**src/rtl/rv32_multicycle_if.sv**
```systemverilog
// Unified memory port of the multicycle core: one request/ready handshake
// shared by instruction fetch and data access.
interface rv32_multicycle_if #(
  parameter int unsigned XLEN = 32
);
  logic            mem_req_o;
  logic            mem_we_o;
  logic [XLEN-1:0] mem_addr_o;
  logic [XLEN-1:0] mem_wdata_o;
  logic            mem_ready_i;
  logic [XLEN-1:0] mem_rdata_i;

  modport master (
    output mem_req_o, mem_we_o, mem_addr_o, mem_wdata_o,
    input  mem_ready_i, mem_rdata_i
  );

  modport slave (
    input  mem_req_o, mem_we_o, mem_addr_o, mem_wdata_o,
    output mem_ready_i, mem_rdata_i
  );
endinterface

```
**src/rtl/rv32_multicycle.sv**
```systemverilog
// Multicycle RV32I-subset core (lw/sw, add/sub/and/or/slt, addi/andi/ori/slti,
// beq, jal) on a single memory port, with trap/halt and a retire counter.
module rv32_multicycle #(
  parameter int unsigned     XLEN     = 32,
  parameter logic [XLEN-1:0] RESET_PC = '0
) (
  input  logic                     clk_i,
  input  logic                     rst_i,
  rv32_multicycle_if.master        mem,
  output logic                     halt_o,
  output logic [1:0]               trap_o,
  output logic [XLEN-1:0]          instret_o
);

  localparam logic [3:0] S_RST    = 4'd0;
  localparam logic [3:0] S_FETCH  = 4'd1;
  localparam logic [3:0] S_DECODE = 4'd2;
  localparam logic [3:0] S_MEMADR = 4'd3;
  localparam logic [3:0] S_MEMRD  = 4'd4;
  localparam logic [3:0] S_MEMWB  = 4'd5;
  localparam logic [3:0] S_MEMWR  = 4'd6;
  localparam logic [3:0] S_EXEC   = 4'd7;
  localparam logic [3:0] S_ALUWB  = 4'd8;
  localparam logic [3:0] S_BEQ    = 4'd9;
  localparam logic [3:0] S_JAL    = 4'd10;
  localparam logic [3:0] S_HALT   = 4'd11;

  localparam logic [6:0] OP_LOAD  = 7'h03;
  localparam logic [6:0] OP_STORE = 7'h23;
  localparam logic [6:0] OP_R     = 7'h33;
  localparam logic [6:0] OP_I     = 7'h13;
  localparam logic [6:0] OP_BR    = 7'h63;
  localparam logic [6:0] OP_JAL   = 7'h6F;

  localparam logic [XLEN-1:0] PC_STEP = XLEN'(4);
  localparam logic [XLEN-1:0] ONE     = XLEN'(1);

  logic [3:0]      r_state;
  logic [XLEN-1:0] r_pc, r_oldpc, r_a, r_b, r_aluout, r_mdr, r_instret;
  logic [31:0]     r_ir;
  logic [1:0]      r_trap;
  logic [XLEN-1:0] r_regs [0:31];

  logic [6:0]      w_op, w_f7;
  logic [2:0]      w_f3;
  logic [4:0]      w_rs1, w_rs2, w_rd;
  logic            w_alu_f3_ok, w_is_lw, w_is_sw, w_is_r, w_is_i, w_is_beq, w_is_jal, w_illegal;
  logic [XLEN-1:0] w_imm_i, w_imm_s, w_imm_b, w_imm_j;
  logic [XLEN-1:0] w_rs1_val, w_rs2_val, w_opnd_b, w_alu, w_addr_sum, w_jal_tgt;
  logic            w_rf_we;
  logic [XLEN-1:0] w_rf_wd;

  assign w_op  = r_ir[6:0];
  assign w_f3  = r_ir[14:12];
  assign w_f7  = r_ir[31:25];
  assign w_rs1 = r_ir[19:15];
  assign w_rs2 = r_ir[24:20];
  assign w_rd  = r_ir[11:7];

  assign w_alu_f3_ok = (w_f3 == 3'b000) || (w_f3 == 3'b010) || (w_f3 == 3'b110) || (w_f3 == 3'b111);
  assign w_is_lw  = (w_op == OP_LOAD)  && (w_f3 == 3'b010);
  assign w_is_sw  = (w_op == OP_STORE) && (w_f3 == 3'b010);
  assign w_is_r   = (w_op == OP_R) && w_alu_f3_ok &&
                    ((w_f7 == 7'h00) || ((w_f7 == 7'h20) && (w_f3 == 3'b000)));
  assign w_is_i   = (w_op == OP_I) && w_alu_f3_ok;
  assign w_is_beq = (w_op == OP_BR) && (w_f3 == 3'b000);
  assign w_is_jal = (w_op == OP_JAL);
  assign w_illegal = !(w_is_lw || w_is_sw || w_is_r || w_is_i || w_is_beq || w_is_jal);

  assign w_imm_i = {{(XLEN-12){r_ir[31]}}, r_ir[31:20]};
  assign w_imm_s = {{(XLEN-12){r_ir[31]}}, r_ir[31:25], r_ir[11:7]};
  assign w_imm_b = {{(XLEN-12){r_ir[31]}}, r_ir[7], r_ir[30:25], r_ir[11:8], 1'b0};
  assign w_imm_j = {{(XLEN-20){r_ir[31]}}, r_ir[19:12], r_ir[20], r_ir[30:21], 1'b0};

  assign w_rs1_val  = (w_rs1 == 5'd0) ? '0 : r_regs[w_rs1];
  assign w_rs2_val  = (w_rs2 == 5'd0) ? '0 : r_regs[w_rs2];
  assign w_addr_sum = r_a + (w_is_sw ? w_imm_s : w_imm_i);
  assign w_jal_tgt  = r_oldpc + w_imm_j;

  assign halt_o    = (r_state == S_HALT);
  assign trap_o    = r_trap;
  assign instret_o = r_instret;

  // ALU for R-type and I-type arithmetic; funct7[5] selects sub only for R-type
  always_comb begin
    w_opnd_b = w_is_r ? r_b : w_imm_i;
    case (w_f3)
      3'b000:  w_alu = (w_is_r && w_f7[5]) ? (r_a - w_opnd_b) : (r_a + w_opnd_b);
      3'b010:  w_alu = {{(XLEN-1){1'b0}}, ($signed(r_a) < $signed(w_opnd_b))};
      3'b110:  w_alu = r_a | w_opnd_b;
      3'b111:  w_alu = r_a & w_opnd_b;
      default: w_alu = '0;
    endcase
  end

  // Memory port driven purely from registered state so ready/rdata never feed back
  always_comb begin
    mem.mem_req_o   = (r_state == S_FETCH) || (r_state == S_MEMRD) || (r_state == S_MEMWR);
    mem.mem_we_o    = (r_state == S_MEMWR);
    mem.mem_addr_o  = (r_state == S_FETCH) ? r_pc :
                      ((r_state == S_MEMRD) || (r_state == S_MEMWR)) ? r_aluout : '0;
    mem.mem_wdata_o = (r_state == S_MEMWR) ? r_b : '0;
  end

  // Register-file write port: load, ALU and jal link write-back
  always_comb begin
    w_rf_we = 1'b0;
    w_rf_wd = '0;
    case (r_state)
      S_MEMWB: begin w_rf_we = 1'b1; w_rf_wd = r_mdr; end
      S_ALUWB: begin w_rf_we = 1'b1; w_rf_wd = r_aluout; end
      S_JAL:   begin w_rf_we = (w_jal_tgt[1:0] == 2'b00); w_rf_wd = r_pc; end
      default: ;
    endcase
  end

  // Register file storage; x0 is never written
  always_ff @(posedge clk_i) begin
    if (w_rf_we && (w_rd != 5'd0)) r_regs[w_rd] <= w_rf_wd;
  end

  // Control FSM and datapath registers
  always_ff @(posedge clk_i or posedge rst_i) begin
    if (rst_i) begin
      r_state   <= S_RST;
      r_pc      <= RESET_PC;
      r_oldpc   <= '0;
      r_ir      <= '0;
      r_a       <= '0;
      r_b       <= '0;
      r_aluout  <= '0;
      r_mdr     <= '0;
      r_instret <= '0;
      r_trap    <= 2'd0;
    end else begin
      case (r_state)
        S_RST: r_state <= S_FETCH;
        S_FETCH: if (mem.mem_ready_i) begin
          r_ir    <= mem.mem_rdata_i[31:0];
          r_oldpc <= r_pc;
          r_pc    <= r_pc + PC_STEP;
          r_state <= S_DECODE;
        end
        S_DECODE: begin
          r_a      <= w_rs1_val;
          r_b      <= w_rs2_val;
          r_aluout <= r_oldpc + w_imm_b;
          if (w_illegal)                begin r_trap <= 2'd1; r_state <= S_HALT; end
          else if (w_is_lw || w_is_sw)  r_state <= S_MEMADR;
          else if (w_is_r || w_is_i)    r_state <= S_EXEC;
          else if (w_is_beq)            r_state <= S_BEQ;
          else                          r_state <= S_JAL;
        end
        S_MEMADR: begin
          r_aluout <= w_addr_sum;
          if (w_addr_sum[1:0] != 2'b00) begin r_trap <= 2'd2; r_state <= S_HALT; end
          else r_state <= w_is_lw ? S_MEMRD : S_MEMWR;
        end
        S_MEMRD: if (mem.mem_ready_i) begin
          r_mdr   <= mem.mem_rdata_i;
          r_state <= S_MEMWB;
        end
        S_MEMWB: begin r_instret <= r_instret + ONE; r_state <= S_FETCH; end
        S_MEMWR: if (mem.mem_ready_i) begin
          r_instret <= r_instret + ONE;
          r_state   <= S_FETCH;
        end
        S_EXEC:  begin r_aluout <= w_alu; r_state <= S_ALUWB; end
        S_ALUWB: begin r_instret <= r_instret + ONE; r_state <= S_FETCH; end
        S_BEQ: begin
          // branch target was precomputed into ALUOut during decode
          if ((r_a == r_b) && (r_aluout[1:0] != 2'b00)) begin
            r_trap  <= 2'd3;
            r_state <= S_HALT;
          end else begin
            if (r_a == r_b) r_pc <= r_aluout;
            r_instret <= r_instret + ONE;
            r_state   <= S_FETCH;
          end
        end
        S_JAL: begin
          if (w_jal_tgt[1:0] != 2'b00) begin
            r_trap  <= 2'd3;
            r_state <= S_HALT;
          end else begin
            r_pc      <= w_jal_tgt;
            r_instret <= r_instret + ONE;
            r_state   <= S_FETCH;
          end
        end
        S_HALT:  r_state <= S_HALT;
        default: r_state <= S_RST;
      endcase
    end
  end

endmodule

```
**src/flat_wrapper.sv**
```systemverilog
// flat-port wrapper written by rule: the top's interface ports become plain ports
module rv32_multicycle_flat 
#(
  parameter int unsigned     XLEN     = 32,
  parameter logic [XLEN-1:0] RESET_PC = '0
)
  (clk_i, rst_i, halt_o, trap_o, instret_o, mem_mem_req_o, mem_mem_we_o, mem_mem_addr_o, mem_mem_wdata_o, mem_mem_ready_i, mem_mem_rdata_i);
  rv32_multicycle_if #(.XLEN(XLEN)) mem_i ();
  input  logic clk_i;
  input  logic rst_i;
  output logic halt_o;
  output logic [1:0] trap_o;
  output logic [XLEN-1:0] instret_o;
  output wire logic [$bits(mem_i.mem_req_o)-1:0] mem_mem_req_o;
  output wire logic [$bits(mem_i.mem_we_o)-1:0] mem_mem_we_o;
  output wire logic [$bits(mem_i.mem_addr_o)-1:0] mem_mem_addr_o;
  output wire logic [$bits(mem_i.mem_wdata_o)-1:0] mem_mem_wdata_o;
  input wire logic [$bits(mem_i.mem_ready_i)-1:0] mem_mem_ready_i;
  input wire logic [$bits(mem_i.mem_rdata_i)-1:0] mem_mem_rdata_i;
  assign mem_mem_req_o = mem_i.mem_req_o;
  assign mem_mem_we_o = mem_i.mem_we_o;
  assign mem_mem_addr_o = mem_i.mem_addr_o;
  assign mem_mem_wdata_o = mem_i.mem_wdata_o;
  assign mem_i.mem_ready_i = mem_mem_ready_i;
  assign mem_i.mem_rdata_i = mem_mem_rdata_i;
  rv32_multicycle #(.XLEN(XLEN), .RESET_PC(RESET_PC)) u_core (.clk_i(clk_i), .rst_i(rst_i), .mem(mem_i), .halt_o(halt_o), .trap_o(trap_o), .instret_o(instret_o));
endmodule
```
**config.mk**
```make
export PLATFORM = ihp-sg13g2
export DESIGN_NAME = rv32_multicycle_flat
export DESIGN_NICKNAME = d
export VERILOG_FILES = /design/src/rtl/rv32_multicycle_if.sv /design/src/rtl/rv32_multicycle.sv /design/src/flat_wrapper.sv
export SDC_FILE = /design/constraint.sdc
export NUM_CORES = 2
export LEC_CHECK = 0
export BUFFER_PORTS_ARGS = -buffer_cell sg13g2_buf_1
export CAP_MARGIN = 20
export CORE_MARGIN = 20
export CORE_UTILIZATION = 43
export DETAILED_ROUTE_END_ITERATION = 8
export HOLD_SLACK_MARGIN = 0.15
export MAX_ROUTING_LAYER = Metal4
export PLACE_DENSITY = 0.57
export SLEW_MARGIN = 20
export SYNTH_ARGS = -nofsm -noshare
export SYNTH_HDL_FRONTEND = slang
export SYNTH_SLANG_ARGS = --single-unit
```
**constraint.sdc**
```tcl
create_clock -name clk_i -period 17.06 [get_ports clk_i]
set_clock_uncertainty 0.2 [all_clocks]
set_input_delay 5.118 -clock clk_i [delete_from_list [all_inputs] [get_ports clk_i]]
set_output_delay 5.118 -clock clk_i [all_outputs]
set_load 0.02 [all_outputs]
```
==> reports/metrics.csv <==
stage,metric,value,unit
critical_path,cp-end-kind,flip-flop,
yosys,ys_seq_elements,1254,
layout,nFillCells,17410,
layout,nets,10230,
sta,final-hold-violation-count,0,
floorplan,die_area,0.3686,sq mm
floorplan,tap_cells,0,
layout,regMostFlops,u_core.r_regs,
critical_path,rr_endpoint,u_core.instret_o[31],
outcome,failed_checks,max-fanout violations,
critical_path,required,17.19,ns
place,dp_hpwl,286800,um
layout,final_layout_size_suffix_gt1_share,2.598,%
sta,rsz0062_at_grt,no,
route,drc,0,
grt,grt_pass1_vias,68480,
grt,antenna_found_initial,3,
floorplan,chipHeight,607.1,um
sta,drv_fanout,2,
layout,synthToLayoutAreaGrowth,23.47,%
grt,grt-ovfl-total,0,
clock_tree,h-tree-depth,5,
clock_tree,cts_buffers,206,
grt,grt_usage,17.72,%
place,dpl_worst_slack,8.422,ns
route,wirelength,378400,um
sta,fin_ws,8.666,ns
route,wl_per_cell,37.08,um
grt,grt_max_degree,17,
yosys,syn_inst,7904,
sta,setup-violations-final,0,
floorplan,coreArea,0.3193,sq mm
min_path,hp-class,reg -> reg,
yosys,syn_area,0.1383,sq mm
clock_tree,cts_setup_buffers,0,
floorplan,fp.dieW,607.1,um
critical_path,rr_startpoint,u_core.r_b[20],
sta,setup_tns,0,ns
floorplan,rows,149,
layout,register_area,0.06143,sq mm
critical_path,worstSetupPathType,in -> reg,
pwr,power_leakage,10440,nW
sta,fin_crit_sh,49.20,%
critical_path,worst-r2r-setup-slack,12.45,ns
route,vias,68330,
yosys,avgSynthCellArea,17.50,sq um
sta,slew_headroom,48.63,%
yosys,ys_warn_count,2,
layout,largest_reg_flops,992,
layout,multiInputGateArea,0.06628,sq mm
job,drv_cap,0,
yosys,synth.distinct_cells,44,
grt,grt_pass1_wl,552000,um
floorplan,initial_core_util,43.31,%
critical_path,critPathLaunch,mem_mem_ready_i,
clock_tree,tritoncts,done,
outcome,status,"complete, but fails checks",
critical_path,worstPathArrival,8.52,ns
clock_tree,cts.clk_slew.worst_paths,0.02,ns
critical_path,endpoint,u_core.instret_o[31],
route,firstDrtPassIters,5,
critical_path,ff2ff_path_depth,19,
pwr,p_per_area,93.75,mW/mm^2
clock_tree,cts_buffer_depth,4,
route,final_antenna_net_count,0,
place,port_buffers,135,
critical_path,critPathMaxFanout,5,
floorplan,pin_count,136,
sta,final_max_slew_viol_count,0,
pwr,ir_drop,2.512,mV
clock_tree,root_buffer,buf_16,
yosys,synth.yosys.seq_area_share,44.42,%
route,vias_per_cell,6.695,
place,gp_congestion,0.6498,
route,dr.first_iter.drc_count,4429,
sta,max_freq,119.1,MHz
clock_tree,clk_latency,0.45,ns
yosys,synth_ff_type,dfrbpq_1,
sta,post-route-min-period,8.394,ns
sta,worstMarginPinSlew,1.288,ns
critical_path,startpoint_type,input pin,
clock_tree,clock-sinks,1254,
[cells in the mapped netlist (3+ instances only)]
cell type / n / area [sq um]
xor2_1: 79 / 1147
inv_1: 161 / 876.4
nand2b_1: 83 / 753.0
nand3b_1: 11 / 139.7
nor3_2: 6 / 97.98
nor2_2: 7 / 76.20
and3_2: 7 / 88.91
nor3_1: 100 / 907.2
a22oi_1: 222 / 2408
mux4_1: 513 / 19550
a21o_1: 59 / 749.3
and2_2: 3 / 32.66
nor2b_1: 124 / 1125
or3_1: 8 / 101.6
xnor2_1: 173 / 2511
nand3_1: 104 / 943.5
and4_1: 18 / 261.3
a221oi_1: 110 / 1597
nand4_1: 34 / 370.1
buf_4: 64 / 929.0
mux2_1: 219 / 3974
nand2_1: 288 / 2090
nor4_1: 33 / 359.3
and2_1: 127 / 1152
buf_1: 861 / 6249
buf_16: 4 / 181.4
or4_1: 13 / 188.7
buf_2: 108 / 979.8
and3_1: 16 / 203.2
o21ai_1: 328 / 2976
buf_8: 57 / 1344
or2_1: 38 / 344.7
nor2_1: 1281 / 9297
a21oi_2: 7 / 101.6
nor4_2: 12 / 261.3
nor2b_2: 4 / 50.80
a21oi_1: 1358 / 12320
dfrbpq_1: 1254 / 61430
[final cells by class]
class | count | area share, %
clock inverter | 1 | 0.004250
timing repair buffer | 2190 | 14.90
inverter | 163 | 0.5217
sequential | 1254 | 35.98
tie | 992 | 4.216
antenna | 5 | 0.01594
clock buffer | 209 | 5.552
multi-input combinational | 5392 | 38.82
[worst min path at each step]
stage | to | depth (start not counted) | slack [ns] | startpoint
global route | u_core.r_regs[22][26] | 2 | 0.16 | u_core.r_regs[22][26]
floorplan | u_core.r_oldpc[31] | 2 | 0.07 | u_core.r_oldpc[31]
global placement | u_core.instret_o[4] | 1 | 0.08 | u_core.instret_o[4]
detailed placement | u_core.instret_o[31] | 1 | 0.07 | u_core.instret_o[31]
finish | u_core.r_mdr[11] | 1 | 0.14 | u_core.r_mdr[11]
CTS | u_core.r_regs[29][7] | 2 | 0.15 | u_core.r_regs[29][7]
[routing by layer]
| metal | GRT usage (%) | share of wire (%) | wire length [um] |
|---|---|---|---|
| Metal4 | 0.6512 | 5.0 | 18870 |
| Metal5 | - | 0 | 0 |
| Metal3 | 21.51 | 46 | 175300 |
| Metal2 | 30.09 | 49 | 184300 |
[repair_timing]
action / in CTS / in global routing
hold endpoints to repair: 1043 / 0
hold buffers: 1052 / 0
gates resized for setup: 0 / 0
setup endpoints to repair: 0 / 0
[logic make-up after synthesis]
logic type,share of synthesized area (%)
simple gates,13.68
compound gates,14.59
buf+inv,7.647
flops,44.42
mux,17.01
xor+xnor,2.645
other cells,0.005248
[power by group]
group	internal (W)	switching (W)
logic	0.00375	0.00325
registers	0.00559	0.000670
clock network	0.00178	0.000960
total	0.0111	0.00488
[cell usage in the layout (no fill, tap or decap), types with 6 or more instances in the layout]
cell / synthesis / final
a21o_1: 59 / 59
a21oi_1: 1358 / 1358
a21oi_2: 7 / 7
a221oi_1: 110 / 110
a22oi_1: 222 / 222
and2_1: 127 / 127
and3_1: 16 / 16
and3_2: 7 / 7
and4_1: 18 / 18
buf_1: 861 / 1138
buf_16: 4 / 209
dfrbpq_1: 1254 / 1254
dlygate4sd3_1: 0 / 1052
inv_1: 161 / 161
mux2_1: 219 / 219
mux4_1: 513 / 513
nand2_1: 288 / 288
nand2b_1: 83 / 83
nand3_1: 104 / 104
nand3b_1: 11 / 11
nand4_1: 34 / 34
nor2_1: 1281 / 1281
nor2_2: 7 / 7
nor2b_1: 124 / 124
nor3_1: 100 / 100
nor3_2: 6 / 6
nor4_1: 33 / 33
nor4_2: 12 / 12
o21ai_1: 328 / 328
or2_1: 38 / 38
or3_1: 8 / 8
or4_1: 13 / 13
tiehi: 1 / 992
xnor2_1: 173 / 173
xor2_1: 79 / 79
[per-stage QoR]
step | utilization, % | hold slack [ns] | std cells | total power, W | cell area (sq um)
4_1_cts | 53.47 | 0.1502 | 10200 | 0.01587 | 170700
6_report | 53.48 | 0.1376 | 10210 | 0.01601 | 170800
5_1_grt | 53.47 | 0.1637 | 10200 | 0.01670 | 170700
3_3_place_gp | 45.12 | 0.07780 | 8939 | 0.01201 | 144100
3_5_place_dp | 45.12 | 0.07122 | 8939 | 0.01210 | 144100
2_1_floorplan | - | 0.07040 | 8895 | 0.01064 | 145500
[critical path, cell delays in order]
cell and delay [ns]:
buf_1 0.08, inv_1 0.06, nor2_1 0.07, nor3_1 0.04, a221oi_1 0.14, and4_1 0.32
nand4_1 0.25, nor4_2 0.19, nand4_1 0.25, nor2_2 0.13, nand3_1 0.35, nor3_2 0.23
and4_2 0.24, and2_2 0.12, and2_2 0.13, and3_2 0.17, nand4_1 0.14, xnor2_1 0.11
dlygate4sd3_1 0.38
No activity file was read; power rests on OpenSTA's default activity.
